[config.mk]
export PLATFORM = ihp-sg13g2
export DESIGN_NAME = gpr_access_ctrl
export DESIGN_NICKNAME = d
export VERILOG_FILES = /design/src/rtl/gpr_access_ctrl_pkg.sv /design/src/rtl/gpr_bypass_mux.sv /design/src/rtl/gpr_access_ctrl.sv
export SDC_FILE = /design/constraint.sdc
export NUM_CORES = 1
export LEC_CHECK = 0
export BUFFER_PORTS_ARGS = -buffer_cell sg13g2_buf_4
export CORE_MARGIN = 35
export CORE_UTILIZATION = 42
export CTS_BUF_LIST = sg13g2_buf_16
export DETAILED_ROUTE_END_ITERATION = 6
export GPL_ROUTABILITY_DRIVEN = 0
export GPL_TIMING_DRIVEN = 0
export PLACE_DENSITY_LB_ADDON = 0.25
export SYNTH_ARGS = -nofsm -noshare
export SYNTH_HDL_FRONTEND = slang
export SYNTH_SLANG_ARGS = --single-unit
[constraint.sdc]
create_clock -name clk -period 2.75 [get_ports clk]
set_clock_uncertainty 0.1 [all_clocks]
set_input_delay 0.1375 -clock clk [delete_from_list [all_inputs] [get_ports clk]]
set_output_delay 0.1375 -clock clk [all_outputs]
set_load 0.1 [all_outputs]
[src/rtl/gpr_access_ctrl_pkg.sv]
// Shared constants and FSM state encoding for the GPR access controller.
package gpr_access_ctrl_pkg;

    localparam int DATA_W = 8;
    localparam int REG_AW = 3;

    typedef enum logic [2:0] {
        ST_IDLE     = 3'd0,
        ST_READ     = 3'd1,
        ST_OPER     = 3'd2,
        ST_WAIT_RES = 3'd3,
        ST_WRITE    = 3'd4
    } state_e;

endpackage

[src/rtl/gpr_bypass_mux.sv]
// Operand forwarding for back-to-back ops when GPR_BYPASS_EN is defined.
// A new op captured during a write-back sees pre-write register data, so a
// per-operand flag remembers which sources must take the held result instead.
`ifdef GPR_BYPASS_EN
module gpr_bypass_mux
    import gpr_access_ctrl_pkg::*;
(
    input  logic              clk,
    input  logic              rst,
    input  logic              load,
    input  logic              in_write,
    input  logic [REG_AW-1:0] instr_ra,
    input  logic [REG_AW-1:0] instr_rb,
    input  logic [REG_AW-1:0] rc_q,
    input  logic [DATA_W-1:0] held_lo,
    input  logic [DATA_W-1:0] gpr_a_in,
    input  logic [DATA_W-1:0] gpr_b_in,
    output logic [DATA_W-1:0] op_a,
    output logic [DATA_W-1:0] op_b
);

    logic fwd_a_q, fwd_a_d;
    logic fwd_b_q, fwd_b_d;

    // Flags are set only when the capture overlaps a write to the same register
    always_comb begin
        fwd_a_d = fwd_a_q;
        fwd_b_d = fwd_b_q;
        if (load) begin
            fwd_a_d = in_write && (instr_ra == rc_q);
            fwd_b_d = in_write && (instr_rb == rc_q);
        end
    end

    // Forward flag registers
    always_ff @(posedge clk) begin
        if (rst) begin
            fwd_a_q <= 1'b0;
            fwd_b_q <= 1'b0;
        end else begin
            fwd_a_q <= fwd_a_d;
            fwd_b_q <= fwd_b_d;
        end
    end

    // Operand select between the register file and the held result
    always_comb begin
        op_a = fwd_a_q ? held_lo : gpr_a_in;
        op_b = fwd_b_q ? held_lo : gpr_b_in;
    end

endmodule
`endif

[src/rtl/gpr_access_ctrl.sv]
// Initiator-side sequencer for the GPR file: read, execute handshake, write-back.
// Optional macro GPR_BYPASS_EN overlaps the next read with the current write.
module gpr_access_ctrl
    import gpr_access_ctrl_pkg::*;
(
    input  logic              clk,
    input  logic              rst,
    input  logic              instr_valid,
    output logic              instr_ready,
    input  logic [REG_AW-1:0] instr_ra,
    input  logic [REG_AW-1:0] instr_rb,
    input  logic [REG_AW-1:0] instr_rc,
    input  logic              instr_wb,
    output logic              gpr_read_en,
    output logic              gpr_write_en,
    output logic [REG_AW-1:0] gpr_ra_num,
    output logic [REG_AW-1:0] gpr_rb_num,
    output logic [REG_AW-1:0] gpr_rc_num,
    input  logic [DATA_W-1:0] gpr_a_in,
    input  logic [DATA_W-1:0] gpr_b_in,
    output logic [DATA_W-1:0] gpr_c_out,
    output logic [DATA_W-1:0] gpr_mulhigh_out,
    output logic              op_valid,
    input  logic              op_ready,
    output logic [DATA_W-1:0] op_a,
    output logic [DATA_W-1:0] op_b,
    input  logic              res_valid,
    output logic              res_ready,
    input  logic [DATA_W-1:0] res_lo,
    input  logic [DATA_W-1:0] res_hi
);

    state_e            state_q, state_d;
    logic [REG_AW-1:0] ra_q, ra_d;
    logic [REG_AW-1:0] rb_q, rb_d;
    logic [REG_AW-1:0] rc_q, rc_d;
    logic              wb_q, wb_d;
    logic [DATA_W-1:0] lo_q, lo_d;
    logic [DATA_W-1:0] hi_q, hi_d;
    logic [DATA_W-1:0] oper_a, oper_b;
`ifdef GPR_BYPASS_EN
    logic              fwd_load;
`endif

`ifdef GPR_BYPASS_EN
    gpr_bypass_mux u_bypass (
        .clk      (clk),
        .rst      (rst),
        .load     (fwd_load),
        .in_write (state_q == ST_WRITE),
        .instr_ra (instr_ra),
        .instr_rb (instr_rb),
        .rc_q     (rc_q),
        .held_lo  (lo_q),
        .gpr_a_in (gpr_a_in),
        .gpr_b_in (gpr_b_in),
        .op_a     (oper_a),
        .op_b     (oper_b)
    );
`else
    // Register file holds its outputs while read_en is low, so pass straight through
    always_comb begin
        oper_a = gpr_a_in;
        oper_b = gpr_b_in;
    end
`endif

    // Next-state, capture and output decode; outputs forced low during reset
    always_comb begin
        state_d         = state_q;
        ra_d            = ra_q;
        rb_d            = rb_q;
        rc_d            = rc_q;
        wb_d            = wb_q;
        lo_d            = lo_q;
        hi_d            = hi_q;
        instr_ready     = 1'b0;
        gpr_read_en     = 1'b0;
        gpr_write_en    = 1'b0;
        gpr_ra_num      = '0;
        gpr_rb_num      = '0;
        gpr_rc_num      = '0;
        gpr_c_out       = '0;
        gpr_mulhigh_out = '0;
        op_valid        = 1'b0;
        op_a            = '0;
        op_b            = '0;
        res_ready       = 1'b0;
`ifdef GPR_BYPASS_EN
        fwd_load        = 1'b0;
`endif

        case (state_q)
            ST_IDLE: begin
                instr_ready = 1'b1;
                if (instr_valid) begin
                    ra_d    = instr_ra;
                    rb_d    = instr_rb;
                    rc_d    = instr_rc;
                    wb_d    = instr_wb;
                    state_d = ST_READ;
`ifdef GPR_BYPASS_EN
                    fwd_load = 1'b1;
`endif
                end
            end
            ST_READ: begin
                gpr_read_en = 1'b1;
                gpr_ra_num  = ra_q;
                gpr_rb_num  = rb_q;
                state_d     = ST_OPER;
            end
            ST_OPER: begin
                op_valid = 1'b1;
                op_a     = oper_a;
                op_b     = oper_b;
                if (op_ready) begin
                    state_d = ST_WAIT_RES;
                end
            end
            ST_WAIT_RES: begin
                res_ready = 1'b1;
                if (res_valid) begin
                    lo_d    = res_lo;
                    hi_d    = res_hi;
                    state_d = wb_q ? ST_WRITE : ST_IDLE;
                end
            end
            ST_WRITE: begin
                gpr_write_en    = 1'b1;
                gpr_rc_num      = rc_q;
                gpr_c_out       = lo_q;
                gpr_mulhigh_out = hi_q;
                state_d         = ST_IDLE;
`ifdef GPR_BYPASS_EN
                instr_ready = 1'b1;
                if (instr_valid) begin
                    ra_d        = instr_ra;
                    rb_d        = instr_rb;
                    rc_d        = instr_rc;
                    wb_d        = instr_wb;
                    fwd_load    = 1'b1;
                    gpr_read_en = 1'b1;
                    gpr_ra_num  = instr_ra;
                    gpr_rb_num  = instr_rb;
                    state_d     = ST_OPER;
                end
`endif
            end
            default: begin
                state_d = ST_IDLE;
            end
        endcase

        if (rst) begin
            instr_ready     = 1'b0;
            gpr_read_en     = 1'b0;
            gpr_write_en    = 1'b0;
            gpr_ra_num      = '0;
            gpr_rb_num      = '0;
            gpr_rc_num      = '0;
            gpr_c_out       = '0;
            gpr_mulhigh_out = '0;
            op_valid        = 1'b0;
            op_a            = '0;
            op_b            = '0;
            res_ready       = 1'b0;
`ifdef GPR_BYPASS_EN
            fwd_load        = 1'b0;
`endif
        end
    end

    // State and captured operation registers; reset abandons any op in flight
    always_ff @(posedge clk) begin
        if (rst) begin
            state_q <= ST_IDLE;
            ra_q    <= '0;
            rb_q    <= '0;
            rc_q    <= '0;
            wb_q    <= 1'b0;
            lo_q    <= '0;
            hi_q    <= '0;
        end else begin
            state_q <= state_d;
            ra_q    <= ra_d;
            rb_q    <= rb_d;
            rc_q    <= rc_d;
            wb_q    <= wb_d;
            lo_q    <= lo_d;
            hi_q    <= hi_d;
        end
    end

endmodule
==> results of run 1 <==
-- layout by cell type (no fill, tap or decap), drive strengths merged --
cell type    count
buf            133
and2            41
dfrbpq          29
tiehi           29
nand3           28
a21oi           27
o21ai           26
inv              6
nor3             5
or2              2
nor2             2
and3             2
nand2            2
nor2b            1
nand2b           1
or3              1
dlygate4sd3      1
-- registers in the layout, indices dropped and copies added (netlist names) --
signal	flops
hi_q	8
lo_q	8
ra_q	3
rb_q	3
rc_q	3
state_q	3
wb_q	1
-- stage by stage --
step	hold WS, ps	area [sq um]	setup WS (ps)	utilization [%]
after floorplan	133	3090	899	-
after global placement	167	4410	1490	67.3
after detailed placement	155	4520	1120	69.0
after CTS	44.0	4960	700	75.7
after global routing	44.8	4960	650	75.7
final	49.8	4960	709	75.7
-- layer usage --
metal	track usage [%]	wire length (microns)
Metal5	0	0
Metal4	0	284
Metal3	8.96	4220
Metal2	14.2	5310
-- what timing repair did --
action | CTS | global route
hold endpoints to repair | 2 | 0
hold buffers | 1 | 0
gates resized for setup | 0 | 0
-- where the power goes --
group | switching, W | internal, W
sequential | 0.00000707 | 0.000592
clock | 0.000162 | 0.000477
combinational | 0.0000879 | 0.0000622
-- worst min path at each step --
| stage | end | slack (ps) |
|---|---|---|
| final | state_q[2] | 50 |
| after global routing | state_q[2] | 40 |
| after CTS | state_q[2] | 40 |
| after detailed placement | rc_q[2] | 150 |
| after global placement | ra_q[2] | 170 |
| after floorplan | state_q[2] | 130 |
-- logic make-up after synthesis --
| family | count (synthesis) | synth area share, % |
|---|---|---|
| AND/OR/NAND/NOR | 85 | 27.3 |
| AO/OA/AOI/OAI | 53 | 16.6 |
| flip-flops | 29 | 49.2 |
| buffers and inverters | 21 | 6.60 |
| other | 1 | 0.251 |
-- cell type report --
class / count / area [sq um] / area share [%]
Clock buffer: 9 / 408 / 8.23
Clock inverter: 3 / 16.3 / 0.329
Timing Repair Buffer: 107 / 1450 / 29.1
Multi-Input combinational cell: 138 / 1270 / 25.6
Inverter: 3 / 16.3 / 0.329
Buffer: 18 / 174 / 3.51
Tie cell: 29 / 210 / 4.24
Sequential cell: 29 / 1420 / 28.6
-- critical path: cells and delay by family --
kind	cells	cell delay, ps
buffers and inverters	7	1180
AND/OR/NAND/NOR	3	500
==> flow_metrics.tcl, run 1 <==
set metrics [dict create \
    portBuffers 91 \
    n_tap_cell 0 \
    cts_made_buffers 9 \
    slew_violations 0 \
    layout_min_cycle_time_ps 2040 \
    n_fill_cell 296 \
    ys_ff_latch 29 \
    regToRegSetupSlack_ps 1450 \
    dp.cells 323 \
    yosysWarnings 1 \
    leakagePower_nw 146 \
    start_util_pct 44.1 \
    crit_path_start "rst" \
    synth_common_cells "and2_1, dfrbpq_1, nand3_1" \
    antenna_found_initial 0 \
    reg2reg_depth 6 \
    synth.largest_area_cell "dfrbpq_1" \
    syn-cell-area_sq_mm 0.00289 \
    cts.sink_count 29 \
    final_cells 336 \
    path_clk_slew_ps 20 \
    gr-total-overflow 0 \
    std_cell_rows 21 \
    worstSetupPathType "primary input to output port" \
    setup_tns_ps 0 \
    drive_gt1_share_pct 31.8 \
    finalHoldViolCount 0 \
    postRouteAntennaNets 0 \
    cts_setup_buffers 0 \
    holdCritPathClass "primary input to flop" \
    synthCells 189 \
    power_w 0.00139 \
    wl_microns 9810 \
    cts_buffer_depth 2 \
    maxSlewHeadroom_pct 89.2 \
    hold-path-cell-count 2 \
    drc 0 \
    yosysMostFrequentCell "and2_1" \
    avgSynthCellArea_sq_um 15.3 \
    crit_chain "dlygate4sd3_1, buf_8, buf_1, or2_1, buf_4, nor3_2, buf_8, buf_1, and2_1, buf_4" \
    critPathArrivalTime_ps 1800 \
    first_global_vias 1801 \
    synthFlopType "dfrbpq_1" \
    min_period_over_period_pct 74.2 \
    vias 1740 \
    ys_seq_area_share_pct 49.2 \
    setup_viol 0 \
    antenna_cells 0 \
    grt_start_max_net_pins 9 \
    fp.coreArea_sq_mm 0.00655 \
    synth_area_leaders "dfrbpq_1, and2_1, nand3_1, a21oi_1, o21ai_1" \
    grt_pass1_wl_microns 14100 \
    final_nets 382 \
    ios 93 \
    cp-end-kind "output port" \
    rsz0062_at_grt "false" \
    dp_hpwl_microns 8220 \
    die_h_microns 153 \
    max_freq_ghz 0.490 \
    hp-start "res_valid" \
    critPathSlowestCell "dlygate4sd3_1" \
    ctsRootBufferMaster "buf_16" \
    htreeDepth 3 \
    post_drt_wl_per_cell_microns 29.2 \
    fanout_violations 0 \
    drt_pre_antenna_iters 4 \
    clk_latency_ps 160 \
    die_x_microns 153 \
    vias_per_cell 5.18 \
    areaGrowthSynthToFinish_pct 71.8 \
    crit_fanout 8 \
    drv_cap 0 \
    reg2reg_to "lo_q[0]" \
    critPathMaxStageDelay_ps 380 \
    yosysUniqueCellTypes 20 \
    r2r-start "state_q[0]" \
    synth_top_area_share_pct 49.2 \
    grt_usage_pct 5.66 \
    crit_end "op_a[6]" \
    tritoncts "done" \
    irDropWorstVdd_mv 2.69 \
    worst_pin_slew_ps 271 \
    drtIter0Drc 108 \
    worstSetupStartpointType "primary input" \
    powerDensity_mw_per_mm2 280 \
    status "finished, final reports clean" \
    dieArea_sq_mm 0.0234 \
    crit_required_ps 2510 \
]
Power figures use the tool's default switching activity.
==> run 2, diff against run 1 <==
==> constraint.sdc (replaced) <==
create_clock -name clk -period 1.85 [get_ports clk]
set_clock_uncertainty 0.1 [all_clocks]
set_input_delay 0.0925 -clock clk [delete_from_list [all_inputs] [get_ports clk]]
set_output_delay 0.0925 -clock clk [all_outputs]
set_load 0.1 [all_outputs]
==> run 2 against run 1 <==
Net effect: final cell count grew 0.60%; sequential power up 49%; non-clock buffer count rose by 2; via count is 1.0% higher; power increased by 49%; wire length rose by 0.76%; register-to-register slack worse by 900 ps; sequential share of layout area fell by 0.19 points; critical path depth is 3 lower; highest routed layer unchanged.
==> flow_metrics.tcl, run 2 (same netlist as run 1, synthesis figures left out) <==
set metrics [dict create \
    holdCritPathClass "primary input to flop" \
    powerDensity_mw_per_mm2 413 \
    antenna_found_initial 0 \
    gr-total-overflow 0 \
    worstSetupPathType "flop to output port" \
    htreeDepth 3 \
    post_drt_wl_per_cell_microns 29.3 \
    hold-path-cell-count 3 \
    holdPathEnd "rc_q[2]" \
    irDropWorstVdd_mv 3.99 \
    crit_fanout 8 \
    worst_pin_slew_ps 269 \
    dp_hpwl_microns 8220 \
    tritoncts "done" \
    cts_made_buffers 9 \
    critPathArrivalTime_ps 1350 \
    cp-end-kind "output port" \
    path_clk_slew_ps 20 \
    rsz0062_at_grt "false" \
    die_x_microns 153 \
    areaGrowthSynthToFinish_pct 72.9 \
    antenna_cells 0 \
    regToRegSetupSlack_ps 550 \
    start_util_pct 44.1 \
    hp-start "instr_rc[2]" \
    cts_buffer_depth 2 \
    grt_usage_pct 5.70 \
    crit_family "buffers and inverters" \
    worstSetupStartpointType "flop" \
    vias 1758 \
    setup_tns_ps 0 \
    critPathMaxStageDelay_ps 220 \
    drc 0 \
    n_tap_cell 0 \
    cts_setup_buffers 0 \
    reg2reg_to "lo_q[0]" \
    hold_slack_ps 7.72 \
    grt_pass1_wl_microns 14300 \
    crit_top_cell "buf_4" \
    std_cell_rows 21 \
    critPathSlowestCell "nor3_2" \
    reg2reg_depth 6 \
    vias_per_cell 5.20 \
    fanout_violations 0 \
    slew_violations 0 \
    fp.coreArea_sq_mm 0.00655 \
    clk_latency_ps 160 \
    cp_num_buf_inv 4 \
    mostFrequentLayoutCells "buf_4, and2_1, dfrbpq_1, tiehi" \
    drive_gt1_share_pct 31.7 \
    min_period_over_period_pct 83.5 \
    dieArea_sq_mm 0.0234 \
    max_freq_ghz 0.648 \
    cts.sink_count 29 \
    r2r-start "state_q[0]" \
    portBuffers 91 \
    die_h_microns 153 \
    first_global_vias 1810 \
    crit_required_ps 1660 \
    maxSlewHeadroom_pct 89.3 \
    place_area_sq_mm 0.00452 \
    final_common_cell "buf_4" \
    layout_min_cycle_time_ps 1540 \
    leakagePower_nw 144 \
    drv_cap 0 \
    drtIter0Drc 111 \
    power_w 0.00207 \
    ios 93 \
    design_area_sq_mm 0.00500 \
    finalHoldViolCount 0 \
    wl_microns 9890 \
    setup_viol 0 \
    crit_chain "or2_1, buf_4, nor3_2, buf_8, buf_1, and2_1, buf_4" \
    grt_start_max_net_pins 9 \
    status "finished, final reports clean" \
    ctsRootBufferMaster "buf_16" \
    drt_pre_antenna_iters 4 \
    reg_top3 "hi_q: 8 flops, lo_q: 8 flops" \
    final_nets 384 \
    postRouteAntennaNets 0 \
]
-- run 2: cell type report --
cell class / instances / area [sq um]
plain buffers: 18 / 174
clock buffers: 9 / 408
clock inverters: 3 / 16.3
fillers: 296 / 1560
inverters: 3 / 16.3
multi-input cells: 138 / 1270
flip-flops and latches: 29 / 1420
tie cells: 29 / 210
repair buffers: 109 / 1480
-- run 2: timing repair --
action | in CTS | in global routing
gates resized for setup | 0 | 0
hold endpoints to repair | 4 | 0
hold buffers | 3 | 0
-- run 2: worst max path at each step --
stage,cells past startpoint,to,slack (ps),start
after global placement,5,gpr_c_out[6],660,state_q[0]
after floorplan,4,state_q[2],30,state_q[2]
after detailed placement,9,op_a[3],310,rst
final,7,op_a[3],310,state_q[2]
after global routing,7,op_a[3],240,state_q[2]
after CTS,7,op_a[3],280,state_q[2]
-- run 2: layer usage --
metal | wire, microns | part of all wire [%] | track usage (%)
Metal3 | 4200 | 42 | 8.96
Metal2 | 5410 | 55 | 14.4
Metal4 | 276 | 2.8 | 0
Metal5 | 0 | 0 | 0
-- run 2: through the flow --
stage          utilization, %  setup slack [ps]  std cells
6_report                 76.2               306        338
5_1_grt                  76.2               236        338
4_1_cts                  76.2               283        338
3_5_place_dp             69.0               310        323
3_3_place_gp             67.3               659        308
2_1_floorplan               -              27.9        217
-- run 2: where the power goes --
part | switching [W] | internal, W | total, W
sequential | 0.0000106 | 0.000880 | 0.000891
clock | 0.000239 | 0.000709 | 0.000948
combinational | 0.000131 | 0.0000948 | 0.000226
total | 0.000381 | 0.00168 | 0.00207
-- run 2: worst register-to-register path: cells and delay by family, from the launching register on --
family / cells / stage delay [ps]
flip-flops: 1 / 250
buffers and inverters: 3 / 430
AO/OA/AOI/OAI: 1 / 90
AND/OR/NAND/NOR: 2 / 290
==> run 3, diff against run 2 <==
==> constraint.sdc (replaced) <==
create_clock -name clk -period 1.3 [get_ports clk]
set_clock_uncertainty 0.1 [all_clocks]
set_input_delay 0.065 -clock clk [delete_from_list [all_inputs] [get_ports clk]]
set_output_delay 0.065 -clock clk [all_outputs]
set_load 0.1 [all_outputs]
==> run 3 against run 2 <==
Net effect: the flow now finishes with violations (negative setup slack); final cell count rose by 11%; count of clock-buffer cells in the layout did not move; core utilization rose by 14 points; non-clock buffer count rose by 36; via count rose by 26%; critical path type unchanged; critical endpoint is now op_b[3]; power rose by 49%; flip-flop and latch count did not move; sequential power rose by 43%; first-iteration DRC count rose by 93%.
==> flow_metrics.tcl, run 3 (same netlist as run 1, synthesis figures left out) <==
set metrics [dict create \
    crit_path_start "state_q[2]" \
    status "finished with violations" \
    fp.coreArea_sq_mm 0.00655 \
    hold_slack_ps 46.8 \
    powerDensity_mw_per_mm2 520 \
    drtIter0Drc 214 \
    power_w 0.00308 \
    crit_required_ps 1130 \
    wl_metal4_microns 924 \
    violations "negative setup slack" \
    antenna_cells 0 \
    cts.sink_count 29 \
    n_tap_cell 0 \
    holdCritPathClass "primary input to flop" \
    portBuffers 91 \
    critPathArrivalTime_ps 1160 \
    reg_top3 "hi_q: 8 flops, lo_q: 8 flops" \
    regToRegSetupSlack_ps -10 \
    routed-wl-metal3_microns 5140 \
    grt_usage_pct 6.53 \
    setup_viol 5 \
    maxSlewHeadroom_pct 89.5 \
    pre_cts_slack_ps -31.5 \
    drt_pre_antenna_iters 4 \
    final_util_pct 90.5 \
    mostFrequentLayoutCells "buf_4, buf_8, and2_1" \
    ctsRootBufferMaster "buf_16" \
    clk_latency_ps 160 \
    grt_start_max_net_pins 9 \
    cp-end-kind "output port" \
    die_h_microns 153 \
    power_frac_seq_pct 41.2 \
    wl_metal2_microns 7070 \
    intPower_w 0.00246 \
    slew_violations 0 \
    htreeDepth 3 \
    r2r-start "state_q[1]" \
    rsz0062_at_grt "true" \
    design_area_sq_mm 0.00593 \
    switching_power_w 0.000619 \
    grt_pass1_wl_microns 16500 \
    min_period_over_period_pct 102 \
    place_area_sq_mm 0.00454 \
    layout_min_cycle_time_ps 1320 \
    n_fill_cell 162 \
    cts_buffer_depth 2 \
    reg2reg_depth 6 \
    wl_microns 13100 \
    reg2reg_to "state_q[0]" \
    postRouteAntennaNets 0 \
    gr-total-overflow 0 \
    vias_per_cell 5.90 \
    start_util_pct 44.1 \
    dieArea_sq_mm 0.0234 \
    max_freq_ghz 0.755 \
    irDropWorstVdd_mv 9.28 \
    worst_pin_slew_ps 263 \
    drc 0 \
    final_common_cell "buf_4" \
    leakagePower_nw 128 \
    final_nets 420 \
    finalHoldViolCount 0 \
    std_cell_rows 21 \
    worstSetupPathType "flop to output port" \
    dp_hpwl_microns 8260 \
    ios 93 \
    drive_gt1_share_pct 35.6 \
    fanout_violations 0 \
    crit_fanout 7 \
    antenna_found_initial 0 \
    crit_end "op_b[3]" \
    multi_input_area_sq_mm 0.00130 \
    die_x_microns 153 \
    worstSetupStartpointType "flop" \
    power.share.switching_pct 20.1 \
    fin_ws_ps -24.7 \
    hp-start "instr_valid" \
    areaGrowthSynthToFinish_pct 105 \
    clkPwrFrac_pct 45.0 \
    drv_cap 0 \
    seqCellArea_sq_mm 0.00143 \
    path_clk_slew_ps 20 \
    post_drt_wl_per_cell_microns 35.1 \
    first_global_vias 2066 \
    power_frac_comb_pct 13.7 \
    vias 2207 \
    tritoncts "done" \
    cts_made_buffers 9 \
]
[run 3: cell types whose count changed in the layout (fill, tap and decap cells not counted), sizes merged]
cell | previous run | this run
buf | 133 | 144
dlygate4sd3 | 3 | 28
[run 3: worst max-delay path: stages (launching register included)]
cell	delay [ps]
dfrbpq_2	180
or2_1	130
buf_8	100
nor3_2	140
buf_2	150
and2_1	120
buf_4	180
[run 3: repair_timing]
action / 4_1_cts / 5_1_grt
hold buffers: 28 / 0
setup endpoints to repair: 27 / 55
resized for setup: 32 / 27
pin swaps: 4 / 9
setup buffers: 3 / 8
hold endpoints to repair: 27 / 0
[run 3: per-layer routing]
layer | vias to the layer above | part of all wire (%) | track usage, %
Metal1 | 1010 | - | -
Metal2 | 1081 | 54 | 17.4
Metal3 | 116 | 39 | 9.52
Metal4 | 0 | 7.0 | 0
Metal5 | - | 0 | 0
[run 3: worst min path at each step]
| stage | end | cells after the start |
|---|---|---|
| 6_report | state_q[0] | 3 |
| 3_5_place_dp | lo_q[6] | 2 |
| 3_3_place_gp | rb_q[2] | 2 |
| 2_1_floorplan | state_q[2] | 1 |
| 4_1_cts | state_q[0] | 3 |
| 5_1_grt | state_q[0] | 3 |
[run 3: metrics by stage]
step | TNS [ps] | std cells
2_1_floorplan | -1280 | 217
3_3_place_gp | 0 | 308
3_5_place_dp | -164 | 323
4_1_cts | 0 | 366
5_1_grt | -2130 | 374
6_report | -66.0 | 374
[run 3: cell type report]
cell class,count,area share (%)
clock buffers,9,6.88
tie cells,29,3.55
flip-flops and latches,29,24.0
repair buffers,145,39.7
inverters,3,0.275
clock inverters,3,0.275
multi-input cells,138,22.0
plain buffers,18,3.27
[run 3: power by group through the flow]
stage | Sequential, W | Clock (W) | Combinational [W]
finish | 0.00127 | 0.00139 | 0.000424
global route | 0.00127 | 0.00142 | 0.000445
CTS | 0.00127 | 0.00137 | 0.000382
detailed placement | 0.00128 | 0 | 0.000314
global placement | 0.00127 | 0 | 0.000298
floorplan | 0.00127 | 0 | 0.000174
